===== src/rtl/alu_bus_pkg.sv =====
// Shared definitions for the integer ALU register window: select nibble,
// register map, opcodes and the initiator state encoding.
package alu_bus_pkg;

    localparam logic [3:0]  ALU_SEL_DEFAULT = 4'h1;

    localparam logic [11:0] OFF_SOURCE_1   = 12'd0;
    localparam logic [11:0] OFF_SOURCE_2   = 12'd1;
    localparam logic [11:0] OFF_RESULT     = 12'd2;
    localparam logic [11:0] OFF_STATUS_IN  = 12'd3;
    localparam logic [11:0] OFF_STATUS_OUT = 12'd4;

    localparam logic [7:0]  OP_ADD  = 8'h10;
    localparam logic [7:0]  OP_SUB  = 8'h11;
    localparam logic [7:0]  OP_MULT = 8'h12;
    localparam logic [7:0]  OP_DIV  = 8'h13;

    typedef enum logic [2:0] {
        ST_IDLE,
        ST_WR_S1,
        ST_WR_S2,
        ST_WR_OP,
        ST_POLL,
        ST_RD_RES,
        ST_DONE,
        ST_ERR
    } state_t;

    function automatic logic is_legal_op(input logic [7:0] opcode);
        return (opcode == OP_ADD) || (opcode == OP_SUB) ||
               (opcode == OP_MULT) || (opcode == OP_DIV);
    endfunction

endpackage


===== src/rtl/int_alu_master.sv =====
// Bus initiator for the integer ALU: writes operands and opcode, polls the
// status register, reads back the 256-bit result and reports done or err.
module int_alu_master
    import alu_bus_pkg::*;
#(
    parameter logic [3:0] ALU_SEL    = ALU_SEL_DEFAULT,
    parameter int         POLL_LIMIT = 16
) (
    input  logic         Clk,
    input  logic         Reset,
    input  logic         start,
    input  logic [7:0]   op,
    input  logic [255:0] opnd_a,
    input  logic [255:0] opnd_b,
    output logic         busy,
    output logic         done,
    output logic         err,
    output logic [255:0] result,
    output logic [15:0]  address,
    output logic         nWrite,
    output logic         nRead,
    output logic [255:0] ExeDataOut,
    input  logic [255:0] IntDataOut
);

    localparam int PCW = $clog2(POLL_LIMIT + 1);
    localparam logic [PCW-1:0] POLL_LAST = PCW'(POLL_LIMIT - 1);

    state_t         state_reg, state_next;
    logic [PCW-1:0] poll_cnt_reg;
    logic [7:0]     op_reg;
    logic [255:0]   src2_reg;
    logic           accept;

    logic           busy_next, done_next, err_next, nwrite_next, nread_next;
    logic [15:0]    address_next;
    logic [255:0]   exe_data_next;
    logic [11:0]    offset;
    logic           access;

    assign accept = (state_reg == ST_IDLE) && start && is_legal_op(op);

    always_ff @(posedge Clk or posedge Reset) begin
        if (Reset) begin
            state_reg <= ST_IDLE;
        end else begin
            state_reg <= state_next;
        end
    end

    always_comb begin
        state_next = state_reg;
        case (state_reg)
            ST_IDLE:   if (start) state_next = is_legal_op(op) ? ST_WR_S1 : ST_ERR;
            ST_WR_S1:  state_next = ST_WR_S2;
            ST_WR_S2:  state_next = ST_WR_OP;
            ST_WR_OP:  state_next = ST_POLL;
            ST_POLL: begin
                if (IntDataOut[0])
                    state_next = ST_RD_RES;
                else if (poll_cnt_reg == POLL_LAST)
                    state_next = ST_ERR;
            end
            ST_RD_RES: state_next = ST_DONE;
            default:   state_next = ST_IDLE;
        endcase
    end

    // Outputs are decoded from the next state and registered, so the bus
    // pins change exactly at the edge that enters each state. WR_S1 is only
    // reached from IDLE, where the operands are still on the inputs.
    always_comb begin
        busy_next     = (state_next != ST_IDLE);
        done_next     = (state_next == ST_DONE);
        err_next      = (state_next == ST_ERR);
        nwrite_next   = 1'b1;
        nread_next    = 1'b1;
        access        = 1'b0;
        offset        = OFF_SOURCE_1;
        exe_data_next = '0;
        case (state_next)
            ST_WR_S1: begin
                nwrite_next   = 1'b0;
                access        = 1'b1;
                offset        = OFF_SOURCE_1;
                exe_data_next = (op == OP_DIV) ? opnd_b : opnd_a;
            end
            ST_WR_S2: begin
                nwrite_next   = 1'b0;
                access        = 1'b1;
                offset        = OFF_SOURCE_2;
                exe_data_next = src2_reg;
            end
            ST_WR_OP: begin
                nwrite_next   = 1'b0;
                access        = 1'b1;
                offset        = OFF_STATUS_IN;
                exe_data_next = {248'b0, op_reg};
            end
            ST_POLL: begin
                nread_next = 1'b0;
                access     = 1'b1;
                offset     = OFF_STATUS_OUT;
            end
            ST_RD_RES: begin
                nread_next = 1'b0;
                access     = 1'b1;
                offset     = OFF_RESULT;
            end
            default: ;
        endcase
        address_next = access ? {ALU_SEL, offset} : 16'h0000;
    end

    // The ALU divides source_2 by source_1, so DIV swaps the operands.
    always_ff @(posedge Clk or posedge Reset) begin
        if (Reset) begin
            op_reg       <= '0;
            src2_reg     <= '0;
            poll_cnt_reg <= '0;
            result       <= '0;
        end else begin
            if (accept) begin
                op_reg   <= op;
                src2_reg <= (op == OP_DIV) ? opnd_a : opnd_b;
            end
            if (state_reg != ST_POLL)
                poll_cnt_reg <= '0;
            else if (!IntDataOut[0])
                poll_cnt_reg <= poll_cnt_reg + 1'b1;
            if (state_reg == ST_RD_RES)
                result <= IntDataOut;
        end
    end

    always_ff @(posedge Clk or posedge Reset) begin
        if (Reset) begin
            busy       <= 1'b0;
            done       <= 1'b0;
            err        <= 1'b0;
            address    <= 16'h0000;
            nWrite     <= 1'b1;
            nRead      <= 1'b1;
            ExeDataOut <= '0;
        end else begin
            busy       <= busy_next;
            done       <= done_next;
            err        <= err_next;
            address    <= address_next;
            nWrite     <= nwrite_next;
            nRead      <= nread_next;
            ExeDataOut <= exe_data_next;
        end
    end

endmodule


===== config.mk =====
export PLATFORM = ihp-sg13g2
export DESIGN_NAME = int_alu_master
export DESIGN_NICKNAME = d
export VERILOG_FILES = /design/src/rtl/alu_bus_pkg.sv /design/src/rtl/int_alu_master.sv
export SDC_FILE = /design/constraint.sdc
export NUM_CORES = 2
export LEC_CHECK = 0
export BUFFER_PORTS_ARGS = -buffer_cell sg13g2_buf_2
export CORE_AREA = 35 35 417 420
export DETAILED_ROUTE_END_ITERATION = 7
export DIE_AREA = 0 0 452 455
export PLACE_DENSITY = 0.75
export SLEW_MARGIN = 20
export SYNTH_ARGS = -nofsm -noshare
export SYNTH_HDL_FRONTEND = slang
export SYNTH_SLANG_ARGS = --single-unit

===== constraint.sdc =====
create_clock -name Clk -period 26.8 [get_ports Clk]
set_clock_uncertainty 0.2 [all_clocks]
set_input_delay 2.68 -clock Clk [delete_from_list [all_inputs] [get_ports Clk]]
set_output_delay 2.68 -clock Clk [all_outputs]
set_load 0.02 [all_outputs]

; Word level (Yosys, flattened, before mapping)
; Cells that the tools add are included.
[op_classes]
n_reduce_logical = 10
addsub = 1
eq_ne = 19
mux = 15
[op_table]
columns = cell, n
row1 = one-hot mux 256 bit (3 select lines), 1
row2 = two-way mux 256 bit, 2
row3 = "== test 8 x 5 -> 1 bit, second input constant", 4
row4 = "== test 3 bit, second input constant", 6
row5 = one-hot mux 3 bit (6 select lines), 1
row6 = two-way mux 13 bit, 1
row7 = "== test 3 x 2 -> 1 bit, second input constant", 4
row8 = two-way mux 3 bit, 4
row9 = one-hot mux 3 bit (4 select lines), 1
row10 = two-way mux 5 bit, 2
row11 = "== test 3 x 1 -> 1 bit, second input constant", 2
row12 = "adder 5 x 1 -> 5 bit, second input constant", 1
row13 = "== test 5 x 4 -> 1 bit, second input constant", 1
row14 = OR reduction 5 bit, 1
row15 = zero test 3 bit, 1
row16 = logical OR 1 bit, 3
row17 = two-way mux 1 bit, 3
row18 = "!= test 3 bit, second input constant", 1
row19 = nonzero test 3 bit, 1
row20 = OR reduction 3 bit, 1
row21 = logical AND 1 bit, 2
row22 = "!= test 2 x 1 -> 1 bit, second input constant", 1
row23 = OR reduction 2 bit, 1
[word_totals]
in_bits = 779
wordCells = 57
output_inout_bits = 533
regBits = 802

; Longest topological paths before layout
[logic_depth]
word_depth = 11
ltp_mapped = 10
depth_no_buf = 5

; Worst setup path after synthesis
; Ideal clock, no wire load.
[synth_timing]
path_kind = input port to flip-flop
start = input op[6]
end = register src2_reg[100]
required_ns = 26.478
setup_slack_ns = 22.841
cell_stages = 8
t_arrival_ns = 3.637
setup_ns = 0.122
path_buffers = 3
path_cell_list = nor4_2 > nand2_2 > a21o_1 > nor4_2 > buf_8 > buf_16 > buf_16 > mux2_1
[synth_via]
elab_chain_cells = 5
elab_cells_between_ends = 9
cone_classes = eq/ne: 4 / mux: 1 / reduce/logical: 4
[synth_lines]
columns = item, line
row1 = start: declaration, int_alu_master.sv:12  ; input logic [7:0] op,
row2 = == test 8 x 5 -> 1 bit, alu_bus_pkg.sv:30  ; return (opcode == OP_ADD) || (opcode == OP_SUB) ||
row3 = logical OR 1 bit (2 in series), alu_bus_pkg.sv:30
row4 = logical OR 1 bit, alu_bus_pkg.sv:31  ; (opcode == OP_MULT) || (opcode == OP_DIV);
row5 = logical AND 1 bit, int_alu_master.sv:41  ; assign accept = (state_reg == ST_IDLE) && start && is_legal_op(op);
row6 = end signal: assignment, int_alu_master.sv:125  ; src2_reg <= (op == OP_DIV) ? opnd_a : opnd_b;
row7 = end: declaration, int_alu_master.sv:32  ; logic [255:0] src2_reg;
; Parallel ways exist; a longest one is shown, timed or not.
; A chain may end at the register's enable or synchronous reset.

; Worst setup path after layout
[layout_timing]
start = input op[6]
end = register src2_reg[186]
; The elaborated chain is that of the path after synthesis.

==> reports/qor.yml <==
status: "finished with violations"
violations: "max-fanout violations"
clock_sinks: 793
syn_avg_cell_area_um2: 25.99
cts_made_buffers: 117
grt_pass1_vias: 27970
critical_path.cell_chain: "buf_2 > nor4_2 > nand4_1 > buf_1 > buf_1 > buf_1 > buf_1 > buf_1 > buf_1 > buf_1 > buf_1 > buf_1 > mux2_1 > mux2_1"
dr.pass1.iters: 4
initialDrtViolationCount: 1637
fin_util: 0.5788
multi_input_area_mm2: 0.02479
ir_worst_vdd_mv: 0.7372
required_ps: 26830
die_width_um: 452
cp_slowest_cell: "nand4_1"
cts.clk_slew.worst_paths_ps: 20
max_slew.worst_pin.slew_ps: 510.0
antenna_found_initial: 5
io-pin-count: 1312
grtUsageTotal: 0.1239
synth.area.top_cells: "dfrbpq_1, mux2_1, a21o_1, and2_1, buf_8"
path_common_cell: "buf_1"
hold_path.class: "reg2reg"
crit_end: "src2_reg[186]$_DFFE_PP0P_"
drv_slew: 0
worst-path-buf-inv: 10
netlist_area_mm2: 0.06792
crit_family: "buffers and inverters"
die_h_um: 455
critical_path_depth: 14
final_nets: 5005
clock_latency_ps: 350
reg2regPathDepth: 13
tritoncts: "done"
vias: 26618
period_share: 0.2060
yosysWarnings: 1
p_leak_nw: 4541
drive_gt1_frac: 0.3384
netlist_instances: 2613
avgViaCountPerCell: 6.279
max_cap_viol_count: 0
whs_ps: 76.96
drv_fanout: 1
cts_setup_buffers: 0
slew_headroom: 0.7966
fillCellCount: 7224
synthDominantCellAreaShare: 0.5719
hold_buffers: 0
ant_nets: 0
rr_endpoint: "src2_reg[35]$_DFFE_PP0P_"
ys.flop_type: "dfrbpq_1"
ys_ff_latch: 793
hpwl_um: 178200
drc: 0
grt_pass1_wl_um: 272300
synth.distinct_cells: 30
tap-cell-count: 0
cp_data_arrival_time_ps: 5560
finalCriticalPeriod_ps: 5522
syn_to_final_growth_pct: 24.13
clk_path_buf_depth: 3
portBuffers: 1299
setup_tns_ps: 0
critical_path_class: "in2reg"
dp.cells: 4107
design.core.area_mm2: 0.1457
clockRootBuffer: "buf_16"
drt-total-wl_um: 207600
rsz0062_at_grt: "no"
hold_violations: 0
grt_remaining_overflow: 0
path_max_fanout: 8
setup_viol_count_final: 0
critPathCaptureType: "flip-flop"
cts_resized: 0
r2r-start: "state_reg[1]$_DFF_PP0_"
initial_core_util: 0.4662
startpoint_type: "input port"
dieArea_mm2: 0.2057
fmax_mhz: 181.1
finalNonFillerCells: 4239
place_congestion: 0.6950
max_stage_delay_ps: 480
rrSetupSlack_ps: 23520
regArea_mm2: 0.03885
setup.worst_path.start: "op[6]"
rows: 101
power.total_mw: 5.109
p_per_area_mw_per_mm2: 60.60
ctsHtreeMaxLevel: 4
seq_area_frac_synth: 0.5719
post-synth-top-area-cell: "dfrbpq_1"
grt_max_degree: 17
wl_per_cell_um: 48.98
## routing by layer
metal,track usage,up-vias,routed length [um]
Metal4,0.004825,4,5481
Metal5,0,-,52
Metal2,0.2950,12973,106900
Metal3,0.2040,547,95200
Metal1,-,13094,-
## Yosys cell counts, types with 2 or more instances
master	number
nor4_2	3
nor3_1	2
dfrbpq_1	793
or2_1	2
a21o_1	252
buf_8	78
buf_16	32
xor2_1	2
xnor2_1	2
o21ai_1	10
nor2b_1	5
a221oi_1	2
and2_1	255
nand2b_1	4
buf_2	22
inv_1	23
buf_4	25
mux2_1	1026
a22oi_1	9
nor4_1	2
nor2_1	12
buf_1	41
nand2_1	4
## how the worst min path moves through the flow
stage	endpoint	cells past startpoint	slack (ps)	startpoint
after floorplan	op_reg[2]$_DFFE_PP0P_	1	60	op_reg[2]$_DFFE_PP0P_
after global placement	op_reg[6]$_DFFE_PP0P_	1	70	op_reg[6]$_DFFE_PP0P_
after detailed placement	op_reg[6]$_DFFE_PP0P_	1	70	op_reg[6]$_DFFE_PP0P_
after CTS	op_reg[6]$_DFFE_PP0P_	1	80	op_reg[6]$_DFFE_PP0P_
after global routing	op_reg[3]$_DFFE_PP0P_	1	90	op_reg[3]$_DFFE_PP0P_
final	op_reg[3]$_DFFE_PP0P_	1	80	op_reg[3]$_DFFE_PP0P_
## cell families (layout without fill, tap and decap cells)
| logic type | count (synthesis) | count (layout) | synth area share |
|---|---|---|---|
| other cells | 1 | 13 | 0.0001068 |
| flops | 793 | 793 | 0.5719 |
| simple gates | 294 | 294 | 0.03961 |
| compound gates | 274 | 274 | 0.05045 |
| xor+xnor | 4 | 4 | 0.0008548 |
| mux | 1026 | 1026 | 0.2741 |
| buf+inv | 221 | 1835 | 0.06296 |
## stage by stage
stage,setup slack (ps),cell area [um^2]
3_5_place_dp,20910,78410
5_1_grt,21140,84320
6_report,21280,84320
4_1_cts,21370,84310
2_1_floorplan,10430,68000
3_3_place_gp,21010,78410
## cell usage in the layout, fill, tap and decap left out, types with 3 or more instances in the layout
| cell type | Yosys | layout |
|---|---|---|
| mux2_1 | 1026 | 1026 |
| buf_16 | 32 | 130 |
| nand2_1 | 4 | 4 |
| inv_1 | 23 | 24 |
| a22oi_1 | 9 | 9 |
| buf_2 | 22 | 1299 |
| buf_1 | 41 | 382 |
| nor2_1 | 12 | 12 |
| nor4_2 | 3 | 3 |
| dfrbpq_1 | 793 | 793 |
| and2_1 | 255 | 255 |
| nor2b_1 | 5 | 5 |
| a21o_1 | 252 | 252 |
| tielo | 1 | 12 |
| nand2b_1 | 4 | 4 |
| o21ai_1 | 10 | 10 |
## area by class of cell
type | count | area share
Sequential cell | 793 | 0.4607
Multi-Input combinational cell | 1598 | 0.2940
Timing Repair Buffer | 1681 | 0.1726
Clock buffer | 130 | 0.06994
Inverter | 23 | 0.001485
Tie cell | 12 | 0.001033
Clock inverter | 1 | 0.00006456
Antenna cell | 1 | 0.00006456
## power by group
part           internal (mW)  switching, mW
Clock                  0.703          0.359
Sequential              2.42          0.195
Combinational          0.679          0.753
Power figures use the tool's default switching activity.
